$ cat src/rtl/fb_pkg.sv
// Shared frame-buffer constants and the capture FSM state type.
// The HDMI reader and the DPRAM depth are sized from the same constants.
package fb_pkg;

  localparam int H_ACTIVE = 640;
  localparam int V_ACTIVE = 480;
  localparam int FB_WORDS = H_ACTIVE * V_ACTIVE / 4;
  localparam int ADDR_W   = 17;

  typedef enum logic [1:0] {
    IDLE      = 2'd0,
    WAIT_LINE = 2'd1,
    ACTIVE    = 2'd2,
    FULL      = 2'd3
  } fb_state_e;

endpackage

$ cat src/rtl/fb_byte_packer.sv
// Packs accepted pixel bytes into 32-bit little-endian words.
// A completed word is presented for exactly one cycle, one cycle after its fourth byte.
module fb_byte_packer (
  input  logic        clk_i,
  input  logic        rst_i,
  input  logic        clear_i,
  input  logic        valid_i,
  input  logic [7:0]  byte_i,
  output logic        word_valid_o,
  output logic [31:0] word_o
);

  logic [1:0]  lane_q;
  logic [23:0] shift_q;
  logic [31:0] word_q;
  logic        word_valid_q;

  // Lane fill and word hand-off; clear drops any partial word by rewinding the lane.
  always_ff @(posedge clk_i or posedge rst_i) begin
    if (rst_i) begin
      lane_q       <= 2'd0;
      shift_q      <= 24'd0;
      word_q       <= 32'd0;
      word_valid_q <= 1'b0;
    end else begin
      word_valid_q <= 1'b0;
      if (clear_i) begin
        lane_q <= 2'd0;
      end else if (valid_i) begin
        lane_q <= lane_q + 2'd1;
        case (lane_q)
          2'd0: shift_q[7:0]   <= byte_i;
          2'd1: shift_q[15:8]  <= byte_i;
          2'd2: shift_q[23:16] <= byte_i;
          default: begin
            word_q       <= {byte_i, shift_q};
            word_valid_q <= 1'b1;
          end
        endcase
      end
    end
  end

  assign word_valid_o = word_valid_q;
  assign word_o       = word_q;

endmodule

$ cat src/rtl/mipi_fb_writer.sv
// Frame-buffer write side: crops the CSI byte stream to H_ACTIVE x V_ACTIVE,
// packs it into words and drives DPRAM port A so pixel (x,y) lands at byte y*H_ACTIVE+x.
module mipi_fb_writer #(
  parameter int H_ACTIVE = fb_pkg::H_ACTIVE,
  parameter int V_ACTIVE = fb_pkg::V_ACTIVE,
  parameter int ADDR_W   = fb_pkg::ADDR_W
) (
  input  logic              sys_clk,
  input  logic              reset,
  input  logic              frame_start,
  input  logic              line_start,
  input  logic              pix_valid,
  input  logic [7:0]        pix_data,
  output logic              ram_we,
  output logic [ADDR_W-1:0] ram_addr,
  output logic [31:0]       ram_data,
  output logic              frame_done,
  output logic [9:0]        line_cnt,
  output logic              err_short
);

  import fb_pkg::*;

  localparam int                XW         = $clog2(H_ACTIVE + 1);
  localparam logic [XW-1:0]     X_END      = XW'(H_ACTIVE);
  localparam logic [XW-1:0]     X_LAST     = XW'(H_ACTIVE - 1);
  localparam logic [9:0]        Y_END      = 10'(V_ACTIVE);
  localparam logic [9:0]        Y_LAST     = 10'(V_ACTIVE - 1);
  localparam logic [ADDR_W-1:0] LINE_WORDS = ADDR_W'(H_ACTIVE / 4);

  fb_state_e         state_q, state_d;
  logic [XW-1:0]     x_q, x_d;
  logic [9:0]        y_q, y_d;
  logic [ADDR_W-1:0] base_q, base_d;
  logic [ADDR_W-1:0] addr_q, addr_d;
  logic              err_q, err_d;
  logic              done_q, done_d;
  logic              accept;
  logic              packClear;

  // Next-state logic: frame/line boundaries take priority over pixel bytes in the same cycle.
  always_comb begin
    state_d   = state_q;
    x_d       = x_q;
    y_d       = y_q;
    base_d    = base_q;
    addr_d    = addr_q;
    err_d     = err_q;
    done_d    = 1'b0;
    accept    = 1'b0;
    packClear = 1'b0;

    case (state_q)
      IDLE: begin
        if (frame_start) begin
          x_d       = '0;
          y_d       = '0;
          base_d    = '0;
          packClear = 1'b1;
          state_d   = line_start ? ACTIVE : WAIT_LINE;
        end
      end

      WAIT_LINE, ACTIVE: begin
        if (frame_start) begin
          err_d     = 1'b1;
          x_d       = '0;
          y_d       = '0;
          base_d    = '0;
          packClear = 1'b1;
          state_d   = line_start ? ACTIVE : WAIT_LINE;
        end else if (line_start) begin
          x_d       = '0;
          packClear = 1'b1;
          if (state_q == WAIT_LINE) begin
            state_d = ACTIVE;
          end else begin
            if (x_q != X_END) err_d = 1'b1;
            y_d    = y_q + 10'd1;
            base_d = base_q + LINE_WORDS;
            if (y_q + 10'd1 == Y_END) state_d = FULL;
          end
        end else if (state_q == ACTIVE && pix_valid && x_q != X_END) begin
          accept = 1'b1;
          x_d    = x_q + XW'(1);
          if (x_q[1:0] == 2'b11) addr_d = base_q + ADDR_W'(x_q >> 2);
          if (x_q == X_LAST && y_q == Y_LAST) state_d = FULL;
        end
      end

      FULL: begin
        done_d  = 1'b1;
        state_d = IDLE;
      end

      default: state_d = IDLE;
    endcase
  end

  // State, position, address and status registers.
  always_ff @(posedge sys_clk or posedge reset) begin
    if (reset) begin
      state_q <= IDLE;
      x_q     <= '0;
      y_q     <= '0;
      base_q  <= '0;
      addr_q  <= '0;
      err_q   <= 1'b0;
      done_q  <= 1'b0;
    end else begin
      state_q <= state_d;
      x_q     <= x_d;
      y_q     <= y_d;
      base_q  <= base_d;
      addr_q  <= addr_d;
      err_q   <= err_d;
      done_q  <= done_d;
    end
  end

  fb_byte_packer uPacker (
    .clk_i        (sys_clk),
    .rst_i        (reset),
    .clear_i      (packClear),
    .valid_i      (accept),
    .byte_i       (pix_data),
    .word_valid_o (ram_we),
    .word_o       (ram_data)
  );

  assign ram_addr   = addr_q;
  assign frame_done = done_q;
  assign line_cnt   = y_q;
  assign err_short  = err_q;

endmodule
$ cat config.mk
export PLATFORM = ihp-sg13g2
export DESIGN_NAME = mipi_fb_writer
export DESIGN_NICKNAME = d
export VERILOG_FILES = /design/src/rtl/fb_pkg.sv /design/src/rtl/fb_byte_packer.sv /design/src/rtl/mipi_fb_writer.sv
export SDC_FILE = /design/constraint.sdc
export NUM_CORES = 1
export LEC_CHECK = 0
export ABC_AREA = 1
export BUFFER_PORTS_ARGS = -buffer_cell sg13g2_buf_2
export CAP_MARGIN = 20
export CELL_PAD_IN_SITES_DETAIL_PLACEMENT = 1
export CELL_PAD_IN_SITES_GLOBAL_PLACEMENT = 1
export CORE_MARGIN = 20
export CORE_UTILIZATION = 41
export DETAILED_ROUTE_END_ITERATION = 10
export HOLD_SLACK_MARGIN = 0.05
export PLACE_DENSITY_LB_ADDON = 0.1
export RECOVER_POWER = 100
export SYNTH_ARGS = -nofsm -noshare
export SYNTH_HDL_FRONTEND = slang
export SYNTH_SLANG_ARGS = --single-unit
$ cat constraint.sdc
create_clock -name sys_clk -period 2.2 [get_ports sys_clk]
set_input_delay 0.22 -clock sys_clk [delete_from_list [all_inputs] [get_ports sys_clk]]
set_output_delay 0.22 -clock sys_clk [all_outputs]
set_load 0.02 [all_outputs]
==> results of run 1 <==
synthesized netlist by cell type (3+ instances only):
master	count
dfrbpq_1	112
nand2_1	102
inv_1	78
o21ai_1	66
nor2_1	51
nor3_1	31
a21oi_1	28
nand3_1	22
nand2_2	16
buf_2	8
xnor2_1	8
buf_8	7
inv_2	6
nand4_1	5
nor2_2	4
nor3_2	4
a21oi_2	3
inv_4	3
nand3b_1	3
nor2b_1	3
power groups by stage:
stage	logic (mW)	clock network, mW	registers [mW]
after global placement	0.470	0	3.08
after global routing	0.523	1.76	3.07
final	0.449	1.64	3.05
after floorplan	0.353	0	3.06
after detailed placement	0.477	0	3.09
after CTS	0.480	1.68	3.06
final cells by class:
cell class                      count  share of cell area
Clock buffer                       17             0.07061
Inverter                           87             0.04633
Multi-Input combinational cell    353              0.2840
Sequential cell                   112              0.5170
Timing Repair Buffer              117             0.08207
worst reg2reg max path: stages (launching register included):
cell and delay, ps:
dfrbpq_1 230, nand3_1 110, nor3_1 120, inv_2 50, nor2_1 200, inv_2 70
nor2b_1 140, and2_1 210, buf_1 200, buf_1 190, nor2_1 80, a21oi_2 60
layer usage:
metal | global-route usage | share of wire
Metal2 | 0.1751 | 0.58
Metal4 | 0 | 0.0044
Metal5 | 0 | 0
Metal3 | 0.09640 | 0.41
registers in the layout (all words and copies together) (netlist names):
name and flops:
base_q 12, ram_addr 17, frame_done 1, line_cnt 10, uPacker.shift_q 24, state_q 2, x_q 10, err_short 1
uPacker.word_valid_o 1, uPacker.lane_q 2, uPacker.word_o 32
logic make-up (layout without fill, tap and decap cells):
| logic type | after synthesis | after routing |
|---|---|---|
| buffers and inverters | 108 | 221 |
| AOI/OAI and AO/OA | 99 | 99 |
| xor gates and xnor gates | 8 | 8 |
| and+or+nand+nor | 246 | 246 |
| DFF | 112 | 112 |
how the worst max path moves through the flow:
stage                                      start                             end  slack (ps)  cells after the start
after floorplan                            reset          base_q[10]$_DFFE_PP0P_         790                      1
after global routing      state_q[0]$_DFFE_PP0P_          base_q[14]$_DFFE_PP0P_         250                      9
after global placement                line_start  uPacker.word_o[15]$_DFFE_PP0P_         560                     13
after detailed placement              line_start  uPacker.word_o[11]$_DFFE_PP0P_         490                     13
after CTS                 state_q[1]$_DFFE_PP0P_   uPacker.word_o[4]$_DFFE_PP0P_         540                     11
final                     state_q[1]$_DFFE_PP0P_  uPacker.word_o[26]$_DFFE_PP0P_         440                     11
==> results.toml, run 1 <==
[sta]
fin_crit_sh = 0.8005
finalClockSkew_ps = 16.38
relSlewSlack = 0.8923
finalHoldViolCount = 0
worst_slew_pin_slew_ps = 270.1
drv_fanout = 1
fmax_mhz = 567.8
setup_viol = 0
slew_viol_final = 0
setup_ws_ps = 438.9
hold_ws_ps = 175.5
min_period_ps = 1761
rsz0062_at_grt = "no"
fin_setup_tns_ps = 0

[synthesis]
ys_warn_count = 1
ys_types = 28
synth-xor-area-share = 0.01230
avgSynthCellArea_sq_um = 16.48
syn_area_sq_um = 9442
ys_seq_elements = 112
synthTopCellsByArea = "dfrbpq_1 58%, nand2_1 7.8%, o21ai_1 6.3%"
seq_area_frac_synth = 0.5811
synth_compound_area_frac = 0.09742
synth_top_area_cell = "dfrbpq_1"
synth_fp_nets = 586
synth_comb_area_leader = "simple AND/OR/NAND/NOR gates"
synth_top_area_frac = 0.5811
synthMuxAreaShare = 0
syn_inst = 573
synth-simple-area-share = 0.2168
synth_flop_cell = "dfrbpq_1"

[place]
io_buffers = 74
placed_area_sq_um = 10060
dp_cells = 669
gp_congestion = 0.4950
dp_hpwl_mm = 13.77
pre_cts_slack_ps = 488.8

[clock_tree]
cts-hold-fix-buffers = 0
numClockSinks = 112
numCtsBuffers = 17
worstSkewPairLatency_ps = 310
htreeDepth = 4
clkTransAtPathRegs_ps = 30
cts-root-buf = "buf_8"
clock_path_buffers = 2
postCtsSetupRepairBufs = 0
cts_tree = "done"
cts_resized = 0

[worst_setup_path]
cp-end-kind = "flip-flop"
reg2reg_slack_ps = 440
crit_path_top_delay_cell = "dfrbpq_1"
crit_arrival_ps = 1950
rr_endpoint = "uPacker.word_o[26]$_DFFE_PP0P_"
path_class = "reg2reg"
cp-start-kind = "flip-flop"
worst_ep_required_time_ps = 2380
r2r_start = "state_q[1]$_DFFE_PP0P_"
reg2regPathDepth = 11
cp_max_fo = 8
slowest_delay_ps = 230
crit_family = "simple AND/OR/NAND/NOR gates"
crit_path_cell_trace = "nand3_1 > nor3_1 > inv_2 > nor2_1 > inv_2 > nor2b_1 > and2_1 > buf_1 > buf_1 > nor2_1 > a21oi_2"
worst-path-buf-inv = 4

[detailed_routing]
vias = 3923
wl_metal4_microns = 76
wl_mm = 17.13
via_per_inst = 5.719
metal3_length_mm = 7.064
firstDrtPassIters = 4
drt-initial-drc-count = 133
drc = 0
post_drt_wl_per_cell_microns = 24.98
wl_metal2_mm = 9.993
ant_nets = 0

[finish]
multi_input_area_sq_um = 3014
diodes = 0
drive_gt1_frac = 0.06851
layout_common_cells = "114 x nand2_1, 112 x dfrbpq_1, 105 x buf_1"
final_core_util = 0.4761
syn_to_final_growth_pct = 12.39
nFillCells = 1543
final_common_cell = "nand2_1"
seq_area_sq_um = 5487
design_area_sq_um = 10610
stdcell_count = 686
nets = 701

[die]
dieArea_sq_um = 36770
boundaryPins = 75
n_tap_cell = 0
die_height_microns = 191.8
rows = 39
dieWidth_microns = 191.8
initial_core_util = 0.4236
core_area_sq_um = 22290

[grt]
grt_max_degree = 17
grt_pass1_wl_mm = 27.73
grt-ovfl-total = 0
track_usage = 0.06558
grt_pass1_vias = 4280
antenna_found_initial = 0

[power_and_ir_drop]
netSwitchingFraction = 0.1865
peakVddDrop_mv = 8.489
p_seq_frac = 0.593
intPower_mw = 4.185
pwr-share-clk = 0.320
power_density_nw_per_um2 = 484.9
total_power_mw = 5.146
p_leak_nw = 718.0
power_switching_uw = 959.6
pwr-share-comb = 0.087

[run_status]
status = "finished, violations left"
violations = "max-fanout violations"

[worst_hold_path]
hold_path.startpoint = "pix_data[2]"
holdPathStages = 3
hold_path_class = "in2reg"
hold_path_end = "uPacker.word_o[26]$_DFFE_PP0P_"

[job]
cap_violations = 0
Note: power is estimated with default switching activity, not from simulation.
==> run 2: changes to the inputs <==
- clock period: 2.2 -> 1.6 ns (I/O delays scaled with it)
==> results.toml, run 2 (same netlist as run 1, synthesis figures left out) <==
[sta]
setup_viol = 0
drv_fanout = 1
rsz0062_at_grt = "no"
fin_setup_tns_ps = 0
fmax_mhz = 684.2
finalClockSkew_ps = 7.503
worst_slew_pin_slew_ps = 311.2
min_period_ps = 1462
slew_viol_final = 0
relSlewSlack = 0.8759
setup_ws_ps = 138.4
finalHoldViolCount = 0
hold_ws_ps = 119.1
fin_crit_sh = 0.9135

[clock_tree]
clkTransAtPathRegs_ps = 30
cts_tree = "done"
clock_path_buffers = 2
numClockSinks = 112
numCtsBuffers = 17
cts-root-buf = "buf_8"
worstSkewPairLatency_ps = 310
htreeDepth = 4

[grt]
grt-ovfl-total = 0
antenna_found_initial = 0
grt_pass1_wl_mm = 28.13
grt_max_degree = 17
grt_pass1_vias = 4388
track_usage = 0.06673

[die]
n_tap_cell = 0
dieWidth_microns = 191.8
initial_core_util = 0.4236
die_height_microns = 191.8
boundaryPins = 75
dieArea_sq_um = 36770
core_area_sq_um = 22290
rows = 39

[power_and_ir_drop]
peakVddDrop_mv = 10.64
intPower_mw = 5.762
total_power_mw = 7.098
power_density_nw_per_um2 = 664.3
p_seq_frac = 0.591
pwr-share-clk = 0.318
power_switching_mw = 1.335
p_leak_nw = 713.9
pwr-share-comb = 0.091
netSwitchingFraction = 0.1881

[finish]
syn_to_final_growth_pct = 13.16
design_area_sq_um = 10690
stdcell_count = 690
layout_common_cells = "113 x nand2_1, 112 x dfrbpq_1, 101 x buf_1"
nets = 705
nFillCells = 1550
drive_gt1_frac = 0.08986
diodes = 0
final_core_util = 0.4794
seq_area_sq_um = 5487
largest_reg_flops = 32
multi_input_area_sq_um = 3037
final_common_cell = "nand2_1"

[worst_setup_path]
worst_ep_required_time_ps = 1770
cp-start-kind = "flip-flop"
cp-end-kind = "flip-flop"
crit_arrival_ps = 1630
cp_max_fo = 7
crit_path_cell_trace = "nand3_1 > nor3_2 > inv_2 > nor2_2 > inv_1 > nor2b_2 > and2_2 > buf_1 > buf_2 > nand2_1 > o21ai_1"
crit_path_top_delay_cell = "dfrbpq_1"
path_class = "reg2reg"
slowest_delay_ps = 240
crit_family = "simple AND/OR/NAND/NOR gates"
worst-path-buf-inv = 4

[worst_hold_path]
hold_path_class = "in2reg"

[job]
cap_violations = 0

[detailed_routing]
drt-initial-drc-count = 190
wl_mm = 17.54
via_per_inst = 5.881
ant_nets = 0
drc = 0
post_drt_wl_per_cell_microns = 25.43
vias = 4058
firstDrtPassIters = 4

[place]
dp_cells = 673
io_buffers = 74
gp_congestion = 0.4929
pre_cts_slack_ps = 69.04
placed_area_sq_um = 10100
dp_hpwl_mm = 13.83

[run_status]
violations = "max-fanout violations"
status = "finished, violations left"
-- run 2: cell types whose count changed in the layout (fill, tap and decap cells not counted), moves of 2 or more --
cell and change:
buf_1 -4, nor2_1 -2, nor2_2 +2, buf_2 +8
-- run 2: area by class of cell --
cell class | instances | share of cell area
Sequential cell | 112 | 0.5135
Multi-Input combinational cell | 353 | 0.2843
Clock buffer | 17 | 0.07013
Timing Repair Buffer | 121 | 0.08558
Inverter | 87 | 0.04653
-- run 2: worst paths after layout --
path	from	endpoint	depth (start not counted)	slack, ps
max	state_q[1]$_DFFE_PP0P_	uPacker.word_o[1]$_DFFE_PP0P_	11	140
min reg2reg	uPacker.shift_q[17]$_DFFE_PP0P_	uPacker.word_o[17]$_DFFE_PP0P_	2	290
min in group asynchronous	reset	ram_addr[15]$_DFFE_PP0P_	2	230
max reg2reg	state_q[1]$_DFFE_PP0P_	uPacker.word_o[1]$_DFFE_PP0P_	11	140
max in group asynchronous	reset	x_q[6]$_DFFE_PP0P_	4	830
min	pix_data[3]	uPacker.word_o[27]$_DFFE_PP0P_	3	120
-- run 2: power groups by stage --
stage,clock [mW],combinational (mW),sequential (mW)
detailed placement,0,0.664,4.24
global route,2.41,0.739,4.22
CTS,2.31,0.669,4.21
finish,2.26,0.644,4.19
global placement,0,0.648,4.23
floorplan,0,0.486,4.21
-- run 2: per-layer routing --
metal,GRT usage,share of wire,wire length (microns)
Metal2,0.1820,0.58,10250
Metal3,0.09517,0.40,7058
Metal5,0,0,0
Metal4,0,0.013,233
-- run 2: timing repair --
item                                    in CTS  in global routing
endpoints found under the setup margin       0                 14
gates resized for setup                      0                  4
hold buffers                                 0                  0
setup buffers                                0                  0
-- run 2: worst register-to-register path, stage by stage, from the launching register on --
cell and delay, ps:
dfrbpq_1 240, nand3_1 120, nor3_2 110, inv_2 40, nor2_2 130, inv_1 90
nor2b_2 90, and2_2 150, buf_1 150, buf_2 130, nand2_1 60, o21ai_1 40
